<file path="src/rtl/division_pkg.sv">
// Shared types and constants for the divider issue queue.
// Operand words are packed {dividend, divisor}; results are {quotient, remainder}.
package division_pkg;

    typedef enum logic [0:0] {
        StIdle,
        StWait
    } div_state_e;

    localparam int unsigned DIV_W = 8;
    localparam int unsigned OP_W  = 2 * DIV_W;

    localparam logic [DIV_W-1:0] DIV_ERR_CODE = 8'hFF;

    localparam int unsigned QUOT_MSB = 15;
    localparam int unsigned REM_MSB  = 7;

endpackage

</file>
<file path="src/rtl/division_op_fifo.sv">
// Operand FIFO: DEPTH x WIDTH storage with count-based full/empty.
// Pushes while full and pops while empty are ignored.
module division_op_fifo
    import division_pkg::*;
#(
    parameter int unsigned DEPTH = 4,
    parameter int unsigned WIDTH = OP_W
) (
    input  logic                   clk,
    input  logic                   reset,
    input  logic                   push,
    input  logic [WIDTH-1:0]       wdata,
    input  logic                   pop,
    output logic [WIDTH-1:0]       rdata,
    output logic                   full,
    output logic                   empty,
    output logic [$clog2(DEPTH):0] count
);

    localparam int unsigned PtrW = $clog2(DEPTH);
    localparam int unsigned CntW = PtrW + 1;

    logic [WIDTH-1:0] mem_q [DEPTH];
    logic [PtrW-1:0]  wptr_q, rptr_q;
    logic [CntW-1:0]  count_q;
    logic             push_en, pop_en;

    assign full    = (count_q == CntW'(DEPTH));
    assign empty   = (count_q == '0);
    assign count   = count_q;
    assign rdata   = mem_q[rptr_q];
    assign push_en = push && !full;
    assign pop_en  = pop && !empty;

    always_ff @(posedge clk) begin
        if (!reset) begin
            wptr_q  <= '0;
            rptr_q  <= '0;
            count_q <= '0;
        end else begin
            // Pointers wrap naturally because DEPTH is a power of two.
            if (push_en) wptr_q <= wptr_q + PtrW'(1);
            if (pop_en)  rptr_q <= rptr_q + PtrW'(1);
            if (push_en && !pop_en) begin
                count_q <= count_q + CntW'(1);
            end else if (!push_en && pop_en) begin
                count_q <= count_q - CntW'(1);
            end
        end
    end

    always_ff @(posedge clk) begin
        if (push_en) mem_q[wptr_q] <= wdata;
    end

endmodule

</file>
<file path="src/rtl/division_issue_queue.sv">
// Feeds the non-pipelined 8-bit divider from an operand FIFO, one op in flight,
// with a timeout watchdog and a ready/valid result register.
module division_issue_queue
    import division_pkg::*;
#(
    parameter int unsigned DEPTH   = 4,
    parameter int unsigned TIMEOUT = 32
) (
    input  logic             clk,
    input  logic             reset,
    input  logic             in_valid,
    output logic             in_ready,
    input  logic [DIV_W-1:0] in_a,
    input  logic [DIV_W-1:0] in_b,
    output logic             div_rst,
    output logic             div_start,
    output logic [DIV_W-1:0] div_a,
    output logic [DIV_W-1:0] div_b,
    input  logic             div_valid,
    input  logic [OP_W-1:0]  div_p,
    output logic             out_valid,
    input  logic             out_ready,
    output logic [DIV_W-1:0] out_quot,
    output logic [DIV_W-1:0] out_rem,
    output logic             out_err_dz,
    output logic             out_err_to,
    output logic             busy
);

    localparam int unsigned TimerW = $clog2(TIMEOUT);

    div_state_e       state_q, state_d;
    logic [TimerW-1:0] timer_q, timer_d;
    logic             dz_q, dz_d;
    logic             div_start_q, div_start_d;
    logic [DIV_W-1:0] div_a_q, div_a_d, div_b_q, div_b_d;
    logic             out_valid_q, out_valid_d;
    logic [DIV_W-1:0] out_quot_q, out_quot_d, out_rem_q, out_rem_d;
    logic             err_dz_q, err_dz_d, err_to_q, err_to_d;

    logic             fifo_pop, fifo_full, fifo_empty;
    logic [OP_W-1:0]  fifo_rdata;
    logic [$clog2(DEPTH):0] fifo_count;

    division_op_fifo #(
        .DEPTH (DEPTH),
        .WIDTH (OP_W)
    ) u_fifo (
        .clk   (clk),
        .reset (reset),
        .push  (in_valid),
        .wdata ({in_a, in_b}),
        .pop   (fifo_pop),
        .rdata (fifo_rdata),
        .full  (fifo_full),
        .empty (fifo_empty),
        .count (fifo_count)
    );

    always_comb begin
        state_d     = state_q;
        timer_d     = timer_q;
        dz_d        = dz_q;
        div_start_d = 1'b0;
        div_a_d     = div_a_q;
        div_b_d     = div_b_q;
        out_valid_d = out_valid_q;
        out_quot_d  = out_quot_q;
        out_rem_d   = out_rem_q;
        err_dz_d    = err_dz_q;
        err_to_d    = err_to_q;
        fifo_pop    = 1'b0;

        if (out_valid_q && out_ready) out_valid_d = 1'b0;

        unique case (state_q)
            StIdle: begin
                // A held result blocks issue, so backpressure accumulates in the FIFO.
                if (!fifo_empty && !out_valid_q) begin
                    fifo_pop    = 1'b1;
                    div_a_d     = fifo_rdata[QUOT_MSB -: DIV_W];
                    div_b_d     = fifo_rdata[REM_MSB -: DIV_W];
                    dz_d        = (fifo_rdata[REM_MSB -: DIV_W] == '0);
                    div_start_d = 1'b1;
                    timer_d     = '0;
                    state_d     = StWait;
                end
            end
            StWait: begin
                timer_d = timer_q + TimerW'(1);
                if (div_valid) begin
                    out_quot_d  = div_p[QUOT_MSB -: DIV_W];
                    out_rem_d   = div_p[REM_MSB -: DIV_W];
                    err_dz_d    = dz_q;
                    err_to_d    = 1'b0;
                    out_valid_d = 1'b1;
                    state_d     = StIdle;
                end else if (timer_q == TimerW'(TIMEOUT - 1)) begin
                    out_quot_d  = DIV_ERR_CODE;
                    out_rem_d   = DIV_ERR_CODE;
                    err_dz_d    = dz_q;
                    err_to_d    = 1'b1;
                    out_valid_d = 1'b1;
                    state_d     = StIdle;
                end
            end
            default: state_d = StIdle;
        endcase
    end

    always_ff @(posedge clk) begin
        if (!reset) begin
            state_q     <= StIdle;
            timer_q     <= '0;
            dz_q        <= 1'b0;
            div_start_q <= 1'b0;
            div_a_q     <= '0;
            div_b_q     <= '0;
            out_valid_q <= 1'b0;
            out_quot_q  <= '0;
            out_rem_q   <= '0;
            err_dz_q    <= 1'b0;
            err_to_q    <= 1'b0;
        end else begin
            state_q     <= state_d;
            timer_q     <= timer_d;
            dz_q        <= dz_d;
            div_start_q <= div_start_d;
            div_a_q     <= div_a_d;
            div_b_q     <= div_b_d;
            out_valid_q <= out_valid_d;
            out_quot_q  <= out_quot_d;
            out_rem_q   <= out_rem_d;
            err_dz_q    <= err_dz_d;
            err_to_q    <= err_to_d;
        end
    end

    assign in_ready   = !fifo_full;
    assign div_rst    = !reset;
    assign div_start  = div_start_q;
    assign div_a      = div_a_q;
    assign div_b      = div_b_q;
    assign out_valid  = out_valid_q;
    assign out_quot   = out_quot_q;
    assign out_rem    = out_rem_q;
    assign out_err_dz = err_dz_q;
    assign out_err_to = err_to_q;
    assign busy       = (state_q != StIdle) || !fifo_empty;

endmodule
</file>
<file path="config.mk">
export PLATFORM = ihp-sg13g2
export DESIGN_NAME = division_issue_queue
export DESIGN_NICKNAME = d
export VERILOG_FILES = /design/src/rtl/division_pkg.sv /design/src/rtl/division_op_fifo.sv /design/src/rtl/division_issue_queue.sv
export SDC_FILE = /design/constraint.sdc
export NUM_CORES = 1
export LEC_CHECK = 0
export ABC_AREA = 0
export BUFFER_PORTS_ARGS = -buffer_cell sg13g2_buf_2
export CELL_PAD_IN_SITES_DETAIL_PLACEMENT = 2
export CELL_PAD_IN_SITES_GLOBAL_PLACEMENT = 2
export CORE_ASPECT_RATIO = 0.7
export CORE_MARGIN = 20
export CORE_UTILIZATION = 45
export DETAILED_ROUTE_END_ITERATION = 12
export PLACE_DENSITY_LB_ADDON = 0.1
export SLEW_MARGIN = 20
export SYNTH_ARGS = -nofsm -noshare
export SYNTH_HDL_FRONTEND = slang
export SYNTH_SLANG_ARGS = --single-unit
export TNS_END_PERCENT = 5
</file>
<file path="constraint.sdc">
create_clock -name clk -period 1.8 [get_ports clk]
set_input_delay 0.09 -clock clk [delete_from_list [all_inputs] [get_ports clk]]
set_output_delay 0.09 -clock clk [all_outputs]
set_load 0.03 [all_outputs]
</file>
== Yosys cells after proc, flatten, opt, wreduce, memory -nomap -nowiden ==
Memory sizes are Yosys's and may differ from the RTL's. A register that Yosys moved wholly into a read port is not among the register bits.
Index checks and enable logic that the tools add are counted.

* Word-level logic and storage cells: 67
* Register bits: 50
* RAM bits: 64
* Output and inout bits: 39
* Input bits: 37
* Memories kept: 1

* Bitwise operators: 1
* Multiplexer cells: 24
* Add/sub/neg operators: 5
* Equality and inequality tests: 3
* Reduce and logical (&&, ||, !) cells: 19

{| class="wikitable"
|+ Memory list
! memory !! depth !! bits a word !! read ports !! clocked after memory_dff !! write ports !! line !! text
|-
| u_fifo.mem_q || 4 || 16 || 1 || 1 || 1 || division_op_fifo.sv:23 || <nowiki>logic [WIDTH-1:0] mem_q [DEPTH];</nowiki>
|}

{| class="wikitable"
|+ Operators with widths
! cell !! count
|-
| $mux W8 || 3
|-
| $mux W1 || 14
|-
| $pmux W5 S2 || 1
|-
| $logic_not A8 Y1 || 1
|-
| $logic_and A1 B1 Y1 || 6
|-
| $logic_not A1 Y1 || 6
|-
| $mux W3 || 2
|-
| $add A5 B1 Y5 const B || 1
|-
| $eq A5 B5 Y1 const B || 1
|-
| $mux W5 || 1
|-
| $add A2 B1 Y2 const B || 2
|-
| $mux W2 || 2
|-
| $reduce_and A2 Y1 || 2
|-
| $reduce_bool A2 Y1 || 2
|-
| $add A3 B1 Y3 const B || 1
|-
| $eq A3 B3 Y1 const B || 1
|-
| $logic_not A3 Y1 || 1
|-
| $sub A3 B1 Y3 const B || 1
|-
| $ne A2 B2 Y1 const B || 1
|-
| $pmux W1 S2 || 1
|-
| $logic_or A1 B1 Y1 || 1
|-
| $not A1 Y1 || 1
|}

== Logic depth before layout (Yosys ltp) ==
Gate-level depths: netlist (run 1).

* Word-level depth: 9
* Depth in mapped cells: 8

== By module ==
A second synthesis (run 1) with hierarchy kept.

* Cell total of the unflattened synthesis: 421
* Area, all modules: 9692.5 sq um

{| class="wikitable"
|+ Modules (own cells, without submodules)
! module !! instances !! cells each !! area each (sq um)
|-
| division_op_fifo || 1 || 215 || 6043.8
|-
| division_issue_queue || 1 || 206 || 3648.8
|}

== Least setup slack after synthesis (run 1) ==
OpenSTA, ideal clock, no wires.

* Kind: reg2reg
* Start point: register (tool-made name)
* End point: register dz_q
* Arrival time: 0.990 ns
* Setup slack: 0.684 ns
* Period minus slack after synthesis: 1.116 ns
* Buffers on the path: 2
* Cell stages (with the launch flop): 7
* Data required time: 1.674 ns
* Path through: dfrbpq_1 buf_4 buf_4 mux4_1 nor4_1 nand3_1 a21oi_1

{| class="wikitable"
|+ RTL lines
! element !! line !! text
|-
| to (signal assigned) || division_issue_queue.sv:127 || <nowiki>dz_q <= dz_d;</nowiki>
|-
| to (decl) || division_issue_queue.sv:34 || <nowiki>logic dz_q, dz_d;</nowiki>
|}

== Worst setup path after layout (run 1) ==
* Start point: register u_fifo.count_q[0] (netlist: u_fifo.count[0])
* End point: memory u_fifo.mem_q[3][5] (netlist name)

* Word-level cells in the longest chain between the ends: 5

{| class="wikitable"
|+ Ends and longest elaborated chain
! element !! line !! text
|-
| from (decl) || division_op_fifo.sv:25 || <nowiki>logic [CntW-1:0] count_q;</nowiki>
|-
| from (signal assigned) || division_op_fifo.sv:45 || <nowiki>count_q <= count_q + CntW'(1);</nowiki>
|-
| from (signal assigned) || division_op_fifo.sv:47 || <nowiki>count_q <= count_q - CntW'(1);</nowiki>
|-
| $eq A3 B3 Y1 || division_op_fifo.sv:28 || <nowiki>assign full = (count_q == CntW'(DEPTH));</nowiki>
|-
| $logic_not A1 Y1 || division_op_fifo.sv:32 || <nowiki>assign push_en = push && !full;</nowiki>
|-
| $logic_and A1 B1 Y1 || division_op_fifo.sv:32 ||
|-
| $mux W1 || division_op_fifo.sv:53 || <nowiki>if (push_en) mem_q[wptr_q] <= wdata;</nowiki>
|-
| $mux W1 (not written as such) || division_op_fifo.sv:53 ||
|-
| to (decl) || division_op_fifo.sv:23 ||
|}

Every way passes these cells.

==> results of run 1 <==
-- state kept, by name, indices dropped and copies added, names as in the netlist, named ones only --
register and cells:
dz_q 1, div_start 1, u_fifo.mem_q 64, div_b 8
u_fifo.rptr_q 2, out_valid 1, out_quot 8, u_fifo.wptr_q 2
out_err_dz 1, u_fifo.count 3, state_q 1, div_a 8
out_rem 8, out_err_to 1, timer_q 5
-- metal layers --
layer / up-vias / GRT usage (%)
Metal1: 1965 / -
Metal5: - / 0
Metal2: 1999 / 29.23
Metal4: 0 / 0.3103
Metal3: 61 / 13.99
-- cells by family (layout without fill, tap and decap cells) --
group,after synthesis,after routing,share of synthesized area [%]
AOI/OAI and AO/OA,66,66,6.515
xor gates and xnor gates,5,5,0.7642
buffers and inverters,52,222,6.209
DFF,116,116,59.84
muxes,81,81,18.97
other,1,116,0.07642
and+or+nand+nor,85,85,7.623
-- per-stage QoR --
stage | power [mW] | cells | util, % | hold WS [ns]
2_1_floorplan | 6.154 | 521 | - | 0.2191
3_3_place_gp | 6.575 | 595 | 52.99 | 0.2756
3_5_place_dp | 6.659 | 595 | 52.99 | 0.2785
4_1_cts | 10.50 | 691 | 63.53 | 0.01896
5_1_grt | 10.98 | 691 | 63.53 | 0.01870
6_report | 10.61 | 691 | 63.53 | 0.02666
-- repair_timing --
item	4_1_cts	5_1_grt
hold buffers	35	0
setup endpoints to repair	0	0
hold endpoints to repair	85	0
setup buffers	0	0
-- cell usage in the layout, fill, tap and decap left out, types with 2 or more instances in the layout --
master           n
o21ai_1         21
nand3_1          6
inv_1           35
buf_16          16
nand2b_1         2
mux4_1          16
dlygate4sd3_1   35
nor2_1          13
and2_1           2
nand2_1         40
nor3_1           5
xnor2_1          4
nand3b_1         2
buf_8           33
a221oi_1         2
buf_1           23
nor2b_1          2
a21oi_1         41
mux2_1          58
nor4_1           2
nor3_2           2
or2_1            2
mux2_2           7
buf_2           80
tiehi          116
dfrbpq_1       116
-- final timing paths --
kind              slack, ns             from                 end  cells after the start
setup reg to reg       0.22  u_fifo.count[0]  u_fifo.mem_q[3][5]                      5
setup / recovery       0.22  u_fifo.count[0]  u_fifo.mem_q[3][5]                      5
hold / removal         0.03        div_valid          out_rem[7]                      4
hold reg to reg        0.29      out_quot[4]         out_quot[4]                      2
-- area by class of cell --
type	count	area (um2)	area share [%]
Sequential cell	116	5683	44.05
Tie cell	116	841.9	6.526
Inverter	23	125.2	0.9705
Timing Repair Buffer	138	1464	11.35
Multi-Input combinational cell	237	3217	24.94
Clock inverter	12	65.32	0.5063
Clock buffer	49	1504	11.66
-- report_power, final --
| part | total (mW) | switching (mW) | internal, mW |
|---|---|---|---|
| clock | 3.76 | 1.10 | 2.65 |
| sequential | 4.94 | 0.410 | 4.53 |
| combinational | 1.91 | 1.06 | 0.856 |
-- worst max-delay path, delay by kind of cell (launching register included) --
kind / cells / cell delay (ns)
mux: 1 / 0.20
buf+inv: 1 / 0.27
compound gates: 1 / 0.19
simple gates: 2 / 0.52
flops: 1 / 0.28
==> flow_summary.json, run 1 <==
{
  "placed_area_mm2": 0.01076,
  "powerDensity_mw_per_mm2": 822.6,
  "failed_checks": "max-fanout violations",
  "dr.pass1.iters": 4,
  "synth_flop_cell": "dfrbpq_1",
  "grt_pass1_wl_um": 38670,
  "antenna_left": 0,
  "crit_path_end_kind": "flip-flop",
  "post-place-ws_ns": 0.3562,
  "dieArea_mm2": 0.03451,
  "setup-violations-final": 0,
  "fanout_violations": 1,
  "initial_core_util_pct": 46.77,
  "cts_buffer_depth": 3,
  "hold_class": "input pin to flip-flop",
  "drtIter0Drc": 224,
  "cts.sinks": 116,
  "antenna_found_initial": 0,
  "worst_path_max_delay_cell": "nand3_1",
  "ys_top_cells_by_area": "dfrbpq_1 (60%), mux2_1 (11%), mux4_1 (6.4%), a21oi_1 (3.9%), nand2_1 (3.1%)",
  "worst_slew_pin_slew_ns": 0.4668,
  "clk_pin_slew_ns": 0.03,
  "hold_violations": 0,
  "finalCriticalPeriod_ns": 1.580,
  "synthTopCellsByCount": "dfrbpq_1 (116), mux2_1 (58), a21oi_1 (41)",
  "drive_gt1_share_pct": 20.55,
  "syn_avg_cell_area_um2": 23.39,
  "path_max_fanout": 7,
  "cts_tree": "built",
  "slew_violations": 0,
  "finalSetupTns_ns": 0,
  "route.vias.total": 4025,
  "rows": 31,
  "wl_metal3_um": 9843,
  "die_w_um": 213.6,
  "fp.dieH_um": 161.5,
  "synth_area_mm2": 0.009497,
  "clk_latency_ns": 0.38,
  "cts_resized": 0,
  "power.leakage_nw": 563.4,
  "grt_setup_unrepaired": "false",
  "yosys_register_bits": 116,
  "ys_warn_count": 1,
  "fin_worst_skew_ns": 0.01199,
  "required_ns": 2.04,
  "syn_inst": 406,
  "synth_most_common_cell": "dfrbpq_1",
  "root_buffer": "buf_8",
  "yosysSeqAreaShare_pct": 59.84,
  "wl_metal2_um": 15870,
  "core_mm2": 0.02031,
  "route.detailed.drc": 0,
  "drv_cap": 0,
  "routed_wl_um": 26140,
  "timing.slew.headroom_pct": 81.38,
  "dp_hpwl_um": 14700,
  "startpoint_type": "flip-flop",
  "fmax_mhz": 633.0,
  "slowest_delay_ns": 0.42,
  "portBuffers": 75,
  "gr-total-overflow": 0,
  "outcome": "finished, violations left",
  "grt_max_degree": 17,
  "critPathArrivalTime_ns": 1.82,
  "area_growth_pct": 35.84,
  "max-vdd-ir-drop_mv": 13.80,
  "worst_slack_ns": 0.2203,
  "yosysTopAreaCell": "dfrbpq_1",
  "crit_path_cell_trace": "nor2_2 -> a21oi_2 -> nand3_1 -> buf_1 -> mux2_1",
  "tap_cells": 0,
  "io_pins": 76,
  "period_share_pct": 87.76,
  "drt-wirelength-per-cell_um": 37.83,
  "synth_top_area_share_pct": 59.84,
  "fillCellCount": 1052,
  "wl_metal4_um": 425,
  "layout.nets": 718,
  "routabilityCongestion": 0.4941,
  "dr.max_layer_used": "Metal4",
  "grtUsageTotal_pct": 10.43,
  "yosysUniqueCellTypes": 36,
  "h-tree-depth": 5,
  "numCtsBuffers": 49,
  "n_antenna_cell": 0,
  "stdcell_area_mm2": 0.01290,
  "worstSetupPathType": "flip-flop to flip-flop",
  "viasPerCell": 5.825,
  "grt_pass1_vias": 4526
}
No activity file was read; power rests on OpenSTA's default activity.
==> inputs of run 2 (changes only) <==
Settings changed: CELL_PAD_IN_SITES_DETAIL_PLACEMENT 2 to 1.
==> run 2 against run 1 <==
Net effect: the flow still finishes with violations (max-fanout violations); clock skew fell by 0.0064 ns; first-iteration DRC count shrank 54%; design area is 0.13% lower; critical path depth up 1; fmax is 7.8% higher; sequential power is 1% lower; combinational power fell by 7%; critical path type unchanged; largest power group unchanged; highest routed layer unchanged.
==> flow_summary.json, run 2 (same netlist as run 1, synthesis figures left out) <==
{
  "io_pins": 76,
  "numCtsBuffers": 49,
  "wl_metal2_um": 10710,
  "hold-worst-slack_ns": 0.04521,
  "n_antenna_cell": 0,
  "wl_metal4_um": 64,
  "portBuffers": 75,
  "grt_setup_unrepaired": "false",
  "dieArea_mm2": 0.03451,
  "core_mm2": 0.02031,
  "critPathArrivalTime_ns": 1.71,
  "cts_buffer_depth": 3,
  "placed_area_mm2": 0.01076,
  "gr-total-overflow": 0,
  "initial_core_util_pct": 46.77,
  "fp.dieH_um": 161.5,
  "finalCriticalPeriod_ns": 1.466,
  "power.leakage_nw": 506.1,
  "fanout_violations": 1,
  "root_buffer": "buf_8",
  "layout.nets": 717,
  "drt-wirelength-per-cell_um": 27.66,
  "final_util_pct": 63.45,
  "fmax_mhz": 682.3,
  "failed_checks": "max-fanout violations",
  "grt_max_degree": 17,
  "grt_pass1_wl_um": 29530,
  "cts_tree": "built",
  "stdcell_area_mm2": 0.01288,
  "top_register": "u_fifo.mem_q",
  "dp_hpwl_um": 13680,
  "required_ns": 2.04,
  "antenna_left": 0,
  "route.vias.total": 3587,
  "crit_path_end_kind": "flip-flop",
  "grtUsageTotal_pct": 7.621,
  "powerDensity_mw_per_mm2": 802.6,
  "outcome": "finished, violations left",
  "power_mw": 10.34,
  "timing.slew.headroom_pct": 83.67,
  "area_growth_pct": 35.67,
  "dr.max_layer_used": "Metal4",
  "drtIter0Drc": 104,
  "route.detailed.drc": 0,
  "finalSetupTns_ns": 0,
  "drv_cap": 0,
  "clk_latency_ns": 0.37,
  "dr.pass1.iters": 4,
  "worstSetupPathType": "flip-flop to flip-flop",
  "clk_pin_slew_ns": 0.02,
  "h-tree-depth": 5,
  "wl_metal3_um": 8312,
  "cts_resized": 0,
  "max-vdd-ir-drop_mv": 23.47,
  "setup-violations-final": 0,
  "path_max_fanout": 8,
  "fin_worst_skew_ns": 0.005553,
  "largest_reg_flops": 64,
  "worst_slew_pin_slew_ns": 0.4094,
  "rows": 31,
  "antenna_found_initial": 0,
  "viasPerCell": 5.199,
  "final_cell_mix": "dfrbpq_1 (116), tiehi (116), buf_2 (80), mux2_1 (58), a21oi_1 (41)",
  "hold_class": "input pin to flip-flop",
  "startpoint_type": "flip-flop",
  "grt_pass1_vias": 4116,
  "slew_violations": 0,
  "die_w_um": 213.6,
  "routabilityCongestion": 0.4941,
  "hold_violations": 0,
  "drive_gt1_share_pct": 20.58,
  "cts.sinks": 116,
  "routed_wl_um": 19090,
  "period_share_pct": 81.42,
  "tap_cells": 0
}
-- run 2: cell types whose count changed in the layout (fill, tap and decap cells not counted) --
cell	delta
dlygate4sd3_1	-1
-- run 2: report_power, final --
group	internal, mW	total, mW	switching (mW)
clock	2.65	3.70	1.06
sequential	4.53	4.87	0.338
combinational	0.854	1.77	0.912
-- run 2: through the flow --
step,std cells,setup WS (ns)
detailed placement,595,0.3917
global route,690,0.2356
CTS,690,0.3178
floorplan,521,0.6837
finish,690,0.3344
global placement,595,0.4233
-- run 2: path summary, 6_finish.rpt --
check / slack (ns) / start / endpoint / depth (start not counted)
hold / removal: 0.05 / div_p[15] / out_quot[7] / 3
setup reg to reg: 0.33 / u_fifo.count[0] / u_fifo.mem_q[0][5] / 6
hold reg to reg: 0.29 / out_quot[1] / out_quot[1] / 2
setup / recovery: 0.33 / u_fifo.count[0] / u_fifo.mem_q[0][5] / 6
-- run 2: area by class of cell --
cell class,count,area [um2]
timing repair buffer,137,1448
inverter,23,125.2
tie,116,841.9
clock inverter,12,65.32
clock buffer,49,1504
fill,1180,7421
sequential,116,5683
multi-input combinational,237,3217
-- run 2: timing repair --
action | in CTS | in global routing
endpoints found under the hold margin | 84 | 0
hold buffers | 34 | 0
setup buffers | 0 | 0
-- run 2: routing by layer --
layer | up-vias | track usage, %
Metal5 | - | 0
Metal4 | 0 | 0
Metal3 | 9 | 11.86
Metal2 | 1616 | 19.47
Metal1 | 1962 | -
-- run 2: critical path: stages (launching register included) --
cell	delay (ns)
dfrbpq_1	0.26
nor2_2	0.09
a21oi_2	0.18
inv_1	0.09
nor3_2	0.21
buf_1	0.29
mux2_1	0.22
